===== src/rtl/div_rem_pkg.sv =====
// div_rem_pkg: shared order encodings, FSM states and constants for the divider
package div_rem_pkg;
  localparam logic [1:0] ORD_DIV  = 2'b00;
  localparam logic [1:0] ORD_DIVU = 2'b01;
  localparam logic [1:0] ORD_REM  = 2'b10;
  localparam logic [1:0] ORD_REMU = 2'b11;
  typedef enum logic [2:0] {S_IDLE, S_PREP, S_ITER, S_FIX, S_DONE} state_e;
  // most negative signed value of an xlen-bit word, right-aligned in 64 bits
  function automatic logic [63:0] min_val(int xlen);
    return 64'd1 << (xlen - 1);
  endfunction
  // quotient produced on divide-by-zero: all ones at xlen bits
  function automatic logic [63:0] dbz_val(int xlen);
    return {64{1'b1}} >> (64 - xlen);
  endfunction
endpackage


===== src/rtl/div_rem_step.sv =====
// div_rem_step: BPC chained restoring-subtract slices of an unsigned divider
module div_rem_step #(
  parameter int XLEN = 32,
  parameter int BPC  = 1
) (
  input  logic [XLEN-1:0] rem_i,
  input  logic [XLEN-1:0] quo_i,
  input  logic [XLEN-1:0] div_i,
  output logic [XLEN-1:0] rem_o,
  output logic [XLEN-1:0] quo_o
);
  // quo carries the unconsumed dividend bits in its top and collects quotient bits at the bottom
  logic [XLEN-1:0] r [BPC+1];
  logic [XLEN-1:0] q [BPC+1];
  assign r[0] = rem_i;
  assign q[0] = quo_i;
  for (genvar i = 0; i < BPC; i++) begin : g_slice
    logic [XLEN:0] t;
    logic ge;
    assign t = {r[i], q[i][XLEN-1]};
    assign ge = t >= {1'b0, div_i};
    assign r[i+1] = ge ? XLEN'(t - {1'b0, div_i}) : t[XLEN-1:0];
    assign q[i+1] = {q[i][XLEN-2:0], ge};
  end
  assign rem_o = r[BPC];
  assign quo_o = q[BPC];
endmodule


===== src/rtl/div_rem_unit.sv =====
// div_rem_unit: iterative RV32M DIV/DIVU/REM/REMU unit with special cases, early-out, result cache and kill
module div_rem_unit
  import div_rem_pkg::*;
#(
  parameter int XLEN           = 32,
  parameter int BITS_PER_CYCLE = 1,
  parameter int EARLY_OUT      = 1
) (
  input  logic            clk,
  input  logic            reset,
  input  logic [XLEN-1:0] acc_in_A,
  input  logic [XLEN-1:0] acc_in_B,
  input  logic [1:0]      div_rem_order,
  input  logic            div_rem_order_active,
  input  logic            kill,
  output logic            div_rem_ready,
  output logic [XLEN-1:0] div_rem_result,
  output logic            busy
);
  localparam int N = XLEN / BITS_PER_CYCLE;
  localparam int CW = $clog2(N + 1);
  localparam logic [XLEN-1:0] MIN = XLEN'(min_val(XLEN));
  localparam logic [XLEN-1:0] DBZ = XLEN'(dbz_val(XLEN));
  state_e state_q;
  logic [XLEN-1:0] a_q, b_q, rem_q, quo_q, div_q, ca_q, cb_q, cq_q, cr_q;
  logic [XLEN-1:0] rem_d, quo_d, abs_a, abs_b;
  logic [1:0] ord_q;
  logic sgn_q, qneg_q, rneg_q, cu_q, cv_q, hit;
  logic [CW-1:0] cnt_q;
  div_rem_step #(.XLEN(XLEN), .BPC(BITS_PER_CYCLE)) u_step (
    .rem_i(rem_q),
    .quo_i(quo_q),
    .div_i(div_q),
    .rem_o(rem_d),
    .quo_o(quo_d)
  );
  // magnitudes of the latched operands and the zero-latency cache lookup
  always_comb begin
    abs_a = (sgn_q && a_q[XLEN-1]) ? -a_q : a_q;
    abs_b = (sgn_q && b_q[XLEN-1]) ? -b_q : b_q;
    hit = state_q == S_IDLE && div_rem_order_active && !kill && cv_q &&
          acc_in_A == ca_q && acc_in_B == cb_q && div_rem_order[0] == cu_q;
    div_rem_ready = hit || (state_q == S_DONE && !kill);
    div_rem_result = hit ? (div_rem_order[1] ? cr_q : cq_q) :
                     state_q == S_DONE ? (ord_q[1] ? rem_q : quo_q) : '0;
    busy = state_q != S_IDLE;
  end
  // control FSM, datapath registers and last-result cache
  always_ff @(posedge clk or posedge reset) begin
    if (reset) begin
      state_q <= S_IDLE;
      a_q <= '0;
      b_q <= '0;
      rem_q <= '0;
      quo_q <= '0;
      div_q <= '0;
      ord_q <= '0;
      sgn_q <= 1'b0;
      qneg_q <= 1'b0;
      rneg_q <= 1'b0;
      cnt_q <= '0;
      ca_q <= '0;
      cb_q <= '0;
      cq_q <= '0;
      cr_q <= '0;
      cu_q <= 1'b0;
      cv_q <= 1'b0;
    end else if (kill) begin
      state_q <= S_IDLE;
    end else begin
      case (state_q)
        S_IDLE: if (div_rem_order_active && !hit) begin
          a_q <= acc_in_A;
          b_q <= acc_in_B;
          ord_q <= div_rem_order;
          sgn_q <= !div_rem_order[0];
          if (acc_in_B == '0) begin
            quo_q <= DBZ;
            rem_q <= acc_in_A;
            state_q <= S_DONE;
          end else if (!div_rem_order[0] && acc_in_A == MIN && acc_in_B == '1) begin
            quo_q <= MIN;
            rem_q <= '0;
            state_q <= S_DONE;
          end else state_q <= S_PREP;
        end
        S_PREP: begin
          qneg_q <= sgn_q & (a_q[XLEN-1] ^ b_q[XLEN-1]);
          rneg_q <= sgn_q & a_q[XLEN-1];
          div_q <= abs_b;
          if (EARLY_OUT != 0 && abs_a < abs_b) begin
            quo_q <= '0;
            rem_q <= abs_a;
            state_q <= S_FIX;
          end else begin
            quo_q <= abs_a;
            rem_q <= '0;
            cnt_q <= '0;
            state_q <= S_ITER;
          end
        end
        S_ITER: begin
          quo_q <= quo_d;
          rem_q <= rem_d;
          cnt_q <= cnt_q + CW'(1);
          if (cnt_q == CW'(N - 1)) state_q <= S_FIX;
        end
        S_FIX: begin
          quo_q <= qneg_q ? -quo_q : quo_q;
          rem_q <= rneg_q ? -rem_q : rem_q;
          state_q <= S_DONE;
        end
        S_DONE: begin
          ca_q <= a_q;
          cb_q <= b_q;
          cu_q <= ord_q[0];
          cq_q <= quo_q;
          cr_q <= rem_q;
          cv_q <= 1'b1;
          state_q <= S_IDLE;
        end
        default: state_q <= S_IDLE;
      endcase
    end
  end
endmodule


===== config.mk =====
export PLATFORM = asap7
export DESIGN_NAME = div_rem_unit
export DESIGN_NICKNAME = d
export VERILOG_FILES = /design/src/rtl/div_rem_pkg.sv /design/src/rtl/div_rem_step.sv /design/src/rtl/div_rem_unit.sv
export SDC_FILE = /design/constraint.sdc
export NUM_CORES = 1
export LEC_CHECK = 0
export BUFFER_PORTS_ARGS = -buffer_cell BUFx2_ASAP7_75t_R
export CAP_MARGIN = 20
export CORE_MARGIN = 0.5
export CORE_UTILIZATION = 55
export CORNER = TC
export CTS_CLUSTER_DIAMETER = 20
export DETAILED_ROUTE_END_ITERATION = 16
export GPL_ROUTABILITY_DRIVEN = 0
export PLACE_DENSITY = 0.84
export SYNTH_ARGS = -nofsm -noshare
export SYNTH_HDL_FRONTEND = slang
export SYNTH_SLANG_ARGS = --single-unit

===== constraint.sdc =====
# times in ps, capacitances in fF
create_clock -name clk -period 1960 [get_ports clk]
set_input_delay 196 -clock clk [delete_from_list [all_inputs] [get_ports clk]]
set_output_delay 196 -clock clk [all_outputs]
set_load 2 [all_outputs]

==> flow_metrics.env, run 1 <==
export IMPL_crit_required_ps=2022
export IMPL_path_max_fanout=33
export IMPL_yosysSeqAreaShare_pct=33.5
export IMPL_end_kind="flip-flop"
export IMPL_crit_type="in2reg"
export IMPL_final_cells=2966
export IMPL_outcome="finished, final reports clean"
export IMPL_clock_skew_ps=10.2
export IMPL_multi_input_area_sq_um=208
export IMPL_yosysTopAreaCellShare_pct=33.5
export IMPL_clk_pin_slew_ps=19
export IMPL_fin_util_pct=58.8
export IMPL_drtIter0Drc=867
export IMPL_syn_inst=2519
export IMPL_dp_hpwl_microns=6610
export IMPL_ys_types=48
export IMPL_finalSetupTns_ps=0
export IMPL_seq_area_sq_um=115
export IMPL_intPower_uw=891
export IMPL_synth_top_cell_by_area="DFFASRHQNx1"
export IMPL_yosys_warnings=1
export IMPL_vias=27100
export IMPL_wl_microns=9030
export IMPL_diodes=0
export IMPL_finalHoldViolCount=0
export IMPL_grt_usage_pct=15.6
export IMPL_core_sq_um=620
export IMPL_cts_root_buf="BUFx8"
export IMPL_hold_ws_ps=58.4
export IMPL_min_path_type="reg2reg"
export IMPL_synth_area_top_cells="DFFASRHQNx1, XNOR2x2, OA21x2, NAND2x1, AO21x1"
export IMPL_numCtsBuffers=18
export IMPL_p_per_area_mw_per_mm2=4280
export IMPL_grt_ovfl_total=0
export IMPL_cts_setup_buffers=0
export IMPL_worst_slew_margin_rel_pct=6.61
export IMPL_synth_most_common_cell="DFFASRHQNx1"
export IMPL_crit_arrival_ps=834
export IMPL_cts_tree="done"
export IMPL_route_detailed_drc=0
export IMPL_clock_latency_ps=93
export IMPL_clockBufferDepth=3
export IMPL_async_reset_ff_share_pct=100
export IMPL_rsz0062_at_grt="no"
export IMPL_rows=92
export IMPL_startpoint_type="input pin"
export IMPL_seqPwrFrac_pct=29.4
export IMPL_comb_power_share_pct=61.7
export IMPL_synth_common_cells="DFFASRHQNx1, NAND2x1, OA21x2"
export IMPL_port_buffers=103
export IMPL_viasPerCell=9.14
export IMPL_ys_ff_latch=304
export IMPL_post_route_min_period_ps=771
export IMPL_dr_pass1_iters=4
export IMPL_max_cap_violations=0
export IMPL_areaGrowthSynthToFinish_pct=5.86
export IMPL_ctsHtreeMaxLevel=1
export IMPL_p_switching_uw=670
export IMPL_ios=104
export IMPL_cts_resized=0
export IMPL_layout_nets=2844
export IMPL_grt_max_degree=100
export IMPL_postRouteAntennaNets=0
export IMPL_setup_viol=0
export IMPL_postCtsHoldBufs=0
export IMPL_drive_above_1_share_pct=33.1
export IMPL_place_inst=2937
export IMPL_die_area_sq_um=677
export IMPL_synth_ff_type="DFFASRHQNx1"
export IMPL_fillers=2973
export IMPL_syn_avg_cell_area_sq_um=0.137
export IMPL_netlist_area_sq_um=344
export IMPL_dieHeight_microns=26.0
export IMPL_clkPwrFrac_pct=8.9
export IMPL_maxSlewViolCount=0
export IMPL_wire_per_inst_microns=3.05
export IMPL_peakVddDrop_mv=1.56
export IMPL_dieWidth_microns=26.0
export IMPL_switching_share_pct=42.9
export IMPL_wl_m2_microns=2770
export IMPL_start_util_pct=55.6
export IMPL_cts_sinks=304
export IMPL_max_freq_mhz=1300
export IMPL_wl_m4_microns=1610
export IMPL_grt_pass1_vias=23500
export IMPL_dr_wl_m3_microns=4410
export IMPL_p_leak_nw=260
export IMPL_grt_pass1_wl_microns=13400
export IMPL_fin_crit_sh_pct=39.4
export IMPL_worst_slew_pin_slew_ps=299
## cell usage in the layout, fill, tap and decap left out, types with 21 or more instances in the layout
master / instances
DFFASRHQNx1: 304
TIEHIx1: 304
NAND2x1: 213
OA21x2: 201
AO21x1: 193
XNOR2x2: 162
INVx1: 146
AND3x1: 143
AOI21x1: 112
AND2x2: 109
BUFx2: 104
OA211x2: 88
NOR2x1: 84
OR2x2: 72
AND4x1: 68
OR3x1: 53
XOR2x2: 52
AO221x1: 41
AOI22x1: 38
AO22x1: 29
OAI21x1: 27
OR4x1: 27
AND5x1: 24
MAJx2: 21
## metrics by stage
stage	total power [mW]	setup slack, ps	instance area (sq um)
6_report	1.56	1189	365
5_1_grt	1.60	1186	365
4_1_cts	1.54	1205	365
3_5_place_dp	1.40	1118	358
3_3_place_gp	1.38	1121	358
2_1_floorplan	1.31	922	358
## cell families (layout without fill, tap and decap cells)
family / Yosys count / in the layout / share of synthesized area, %
xor+xnor: 215 / 215 / 10.0
fa+ha+maj: 22 / 22 / 0.859
flops: 304 / 304 / 33.5
simple gates: 820 / 820 / 22.1
buf+inv: 343 / 303 / 6.27
other cells: 1 / 304 / 0.0127
compound gates: 814 / 814 / 27.3
## worst paths after layout
path                                         from                    to  slack, ps  cells past startpoint
min reg2reg                    qneg_q$_DFFE_PP0P_    qneg_q$_DFFE_PP0P_         58                      1
min in group asynchronous                   reset   a_q[12]$_DFFE_PP0P_        124                      2
max                                   acc_in_B[0]  quo_q[1]$_DFFE_PP0P_       1189                     13
max in group asynchronous                   reset  cr_q[29]$_DFFE_PP0P_       1647                      3
min                            qneg_q$_DFFE_PP0P_    qneg_q$_DFFE_PP0P_         58                      1
max reg2reg                state_q[2]$_DFFE_PP0P_  quo_q[1]$_DFFE_PP0P_       1241                     12
## cell type report
cell class,count,area share (%)
clock inverters,4,0.104
tie cells,304,3.65
clock buffers,25,1.82
multi-input cells,1871,56.9
repair buffers,125,2.62
flip-flops and latches,304,31.6
well taps,184,1.47
inverters,149,1.81
## worst max-delay path, cell delays in order
cell and delay, ps:
BUFx2 21, XNOR2x2 37, OR4x1 40, OR5x1 39, OR4x1 45, OR5x1 66, AO31x2 30, NAND3x1 16
BUFx3 58, NOR2x1 126, OA211x2 86, OA21x2 21, AOI21x1 12
## state kept, by name, summed over array words and instances (netlist names), 2 cells and up
register	count
cb_q	32
div_q	32
rem_q	32
cr_q	32
a_q	32
ca_q	32
cq_q	32
ord_q	2
b_q	32
state_q	3
cnt_q	6
quo_q	32
## routing by layer
metal  up-vias  share of wire, %  track usage, %
M7           -                 0               0
M6           0              0.37               0
M5          22               2.3            2.30
M4         228                18            4.27
M3        2849                49            31.6
M2       14900                31            38.2
M1        9114                 -               -
## power by group through the flow
| stage | Combinational, mW | Sequential (mW) | Clock, mW |
|---|---|---|---|
| after floorplan | 0.906 | 0.400 | 0 |
| after global placement | 0.928 | 0.455 | 0 |
| after detailed placement | 0.943 | 0.458 | 0 |
| after CTS | 0.946 | 0.454 | 0.138 |
| after global routing | 0.989 | 0.463 | 0.143 |
| final | 0.964 | 0.459 | 0.139 |
Power figures use the tool's default switching activity.
==> run 2: changes to the inputs <==
==> constraint.sdc (replaced) <==
# times in ps, capacitances in fF
create_clock -name clk -period 790 [get_ports clk]
set_input_delay 79 -clock clk [delete_from_list [all_inputs] [get_ports clk]]
set_output_delay 79 -clock clk [all_outputs]
set_load 2 [all_outputs]
==> flow_metrics.env, run 2 (synthesized netlist as in run 1, its figures left out) <==
export IMPL_worst_slew_pin_slew_ps=294
export IMPL_drtIter0Drc=786
export IMPL_clock_skew_ps=11.0
export IMPL_path_cells="AND4x1, AND4x1, AO21x1, XNOR2x2, AO22x1, AOI211x1, AND4x1, AOI221x1, OA211x2, OA211x2, OA31x2"
export IMPL_finalSetupTns_ps=0
export IMPL_areaGrowthSynthToFinish_pct=6.63
export IMPL_fin_area_sq_um=367
export IMPL_end_kind="flip-flop"
export IMPL_dieHeight_microns=26.0
export IMPL_grt_ovfl_total=0
export IMPL_vias=26700
export IMPL_dp_slack_ps=180
export IMPL_clockBufferDepth=3
export IMPL_postRouteAntennaNets=0
export IMPL_dr_wl_m3_microns=4300
export IMPL_clk_pin_slew_ps=17
export IMPL_dieWidth_microns=26.0
export IMPL_worst_slew_margin_rel_pct=8.07
export IMPL_place_inst=2936
export IMPL_start_util_pct=55.6
export IMPL_diodes=0
export IMPL_startpoint_type="flip-flop"
export IMPL_grt_max_degree=139
export IMPL_crit_type="reg2reg"
export IMPL_route_detailed_drc=0
export IMPL_min_path_type="in2async"
export IMPL_wl_microns=8930
export IMPL_crit_arrival_ps=708
export IMPL_max_freq_mhz=1600
export IMPL_grt_usage_pct=15.5
export IMPL_hold_ws_ps=0.743
export IMPL_rows=92
export IMPL_reg2regPathDepth=11
export IMPL_cts_root_buf="BUFx8"
export IMPL_mostFrequentLayoutCells="DFFASRHQNx1, TIEHIx1, NAND2x1"
export IMPL_crit_slowest_cell="OA211x2"
export IMPL_cts_sinks=304
export IMPL_wl_m2_microns=2820
export IMPL_grt_pass1_vias=23000
export IMPL_die_area_sq_um=677
export IMPL_maxSlewViolCount=0
export IMPL_layout_nets=2847
export IMPL_final_cells=2973
export IMPL_r2r_end="rem_q[31]$_DFFE_PP0P_"
export IMPL_clock_latency_ps=95
export IMPL_r2r_slack_ps=163
export IMPL_post_route_min_period_ps=627
export IMPL_drive_above_1_share_pct=33.3
export IMPL_max_cap_violations=0
export IMPL_cts_setup_buffers=0
export IMPL_dp_hpwl_microns=6580
export IMPL_setup_viol=0
export IMPL_seq_area_sq_um=115
export IMPL_cpMostUsedCell="AND4x1"
export IMPL_peakVddDrop_mv=3.69
export IMPL_cts_resized=0
export IMPL_finalPower_mw=3.88
export IMPL_fin_crit_sh_pct=79.4
export IMPL_p_leak_nw=265
export IMPL_slowest_delay_ps=89
export IMPL_p_per_area_mw_per_mm2=10600
export IMPL_multi_input_area_sq_um=208
export IMPL_cpLargestDelayFamily="compound AO/OA/AOI/OAI gates"
export IMPL_core_sq_um=620
export IMPL_wire_per_inst_microns=3.00
export IMPL_dr_pass1_iters=4
export IMPL_finalHoldViolCount=0
export IMPL_setup_slack_ps=163
export IMPL_wl_m4_microns=1560
export IMPL_outcome="finished, final reports clean"
export IMPL_path_max_fanout=35
export IMPL_postCtsHoldBufs=0
export IMPL_cp_buffers_inverters=0
export IMPL_cts_tree="done"
export IMPL_port_buffers=103
export IMPL_r2r_start="b_q[1]$_DFFE_PP0P_"
export IMPL_ios=104
export IMPL_numCtsBuffers=19
export IMPL_grt_pass1_wl_microns=13200
export IMPL_fin_util_pct=59.3
export IMPL_viasPerCell=8.96
export IMPL_crit_required_ps=871
export IMPL_ctsHtreeMaxLevel=1
export IMPL_dpl_cell_area_sq_um=358
export IMPL_path_depth=11
export IMPL_fillers=2960
export IMPL_rsz0062_at_grt="no"
## run 2: cell types whose count changed in the layout (fill, tap and decap cells not counted), moves of 2 or more
cell	previous run	this run
INVx8	0	2
BUFx3	20	17
CKINVDCx6p67	0	3
BUFx10	1	4
INVx3	1	3
BUFx24	0	3
BUFx8	7	4
## run 2: layer usage
metal / vias up / global-route usage, % / part of all wire (%)
M1: 9124 / - / -
M2: 14600 / 38.0 / 32
M3: 2702 / 31.0 / 48
M4: 211 / 4.23 / 17
M5: 2 / 2.57 / 2.7
M6: 0 / 0 / 0.045
M7: - / 0 / 0
## run 2: area by class of cell
class                      count  share of cell area, %
multi-input combinational   1871                   56.5
sequential                   304                   31.4
tie                          304                   3.62
timing repair buffer         127                   3.01
inverter                     149                   1.81
clock buffer                  21                   1.64
tap                          184                   1.46
clock inverter                13                  0.552
## run 2: how the worst max path moves through the flow
stage                     slack [ps]               endpoint          startpoint
after floorplan                  288  quo_q[30]$_DFFE_PP0P_         acc_in_B[0]
after global placement           187   quo_q[1]$_DFFE_PP0P_         acc_in_B[0]
after detailed placement         180  rem_q[31]$_DFFE_PP0P_  b_q[1]$_DFFE_PP0P_
after CTS                        172  rem_q[31]$_DFFE_PP0P_  b_q[1]$_DFFE_PP0P_
after global routing             154  rem_q[31]$_DFFE_PP0P_  b_q[1]$_DFFE_PP0P_
final                            163  rem_q[31]$_DFFE_PP0P_  b_q[1]$_DFFE_PP0P_
## run 2: power breakdown
group / internal (mW) / total [mW] / switching [mW]
sequential: 0.779 / 1.13 / 0.353
combinational: 1.25 / 2.39 / 1.14
clock: 0.172 / 0.356 / 0.184
total: 2.20 / 3.88 / 1.68
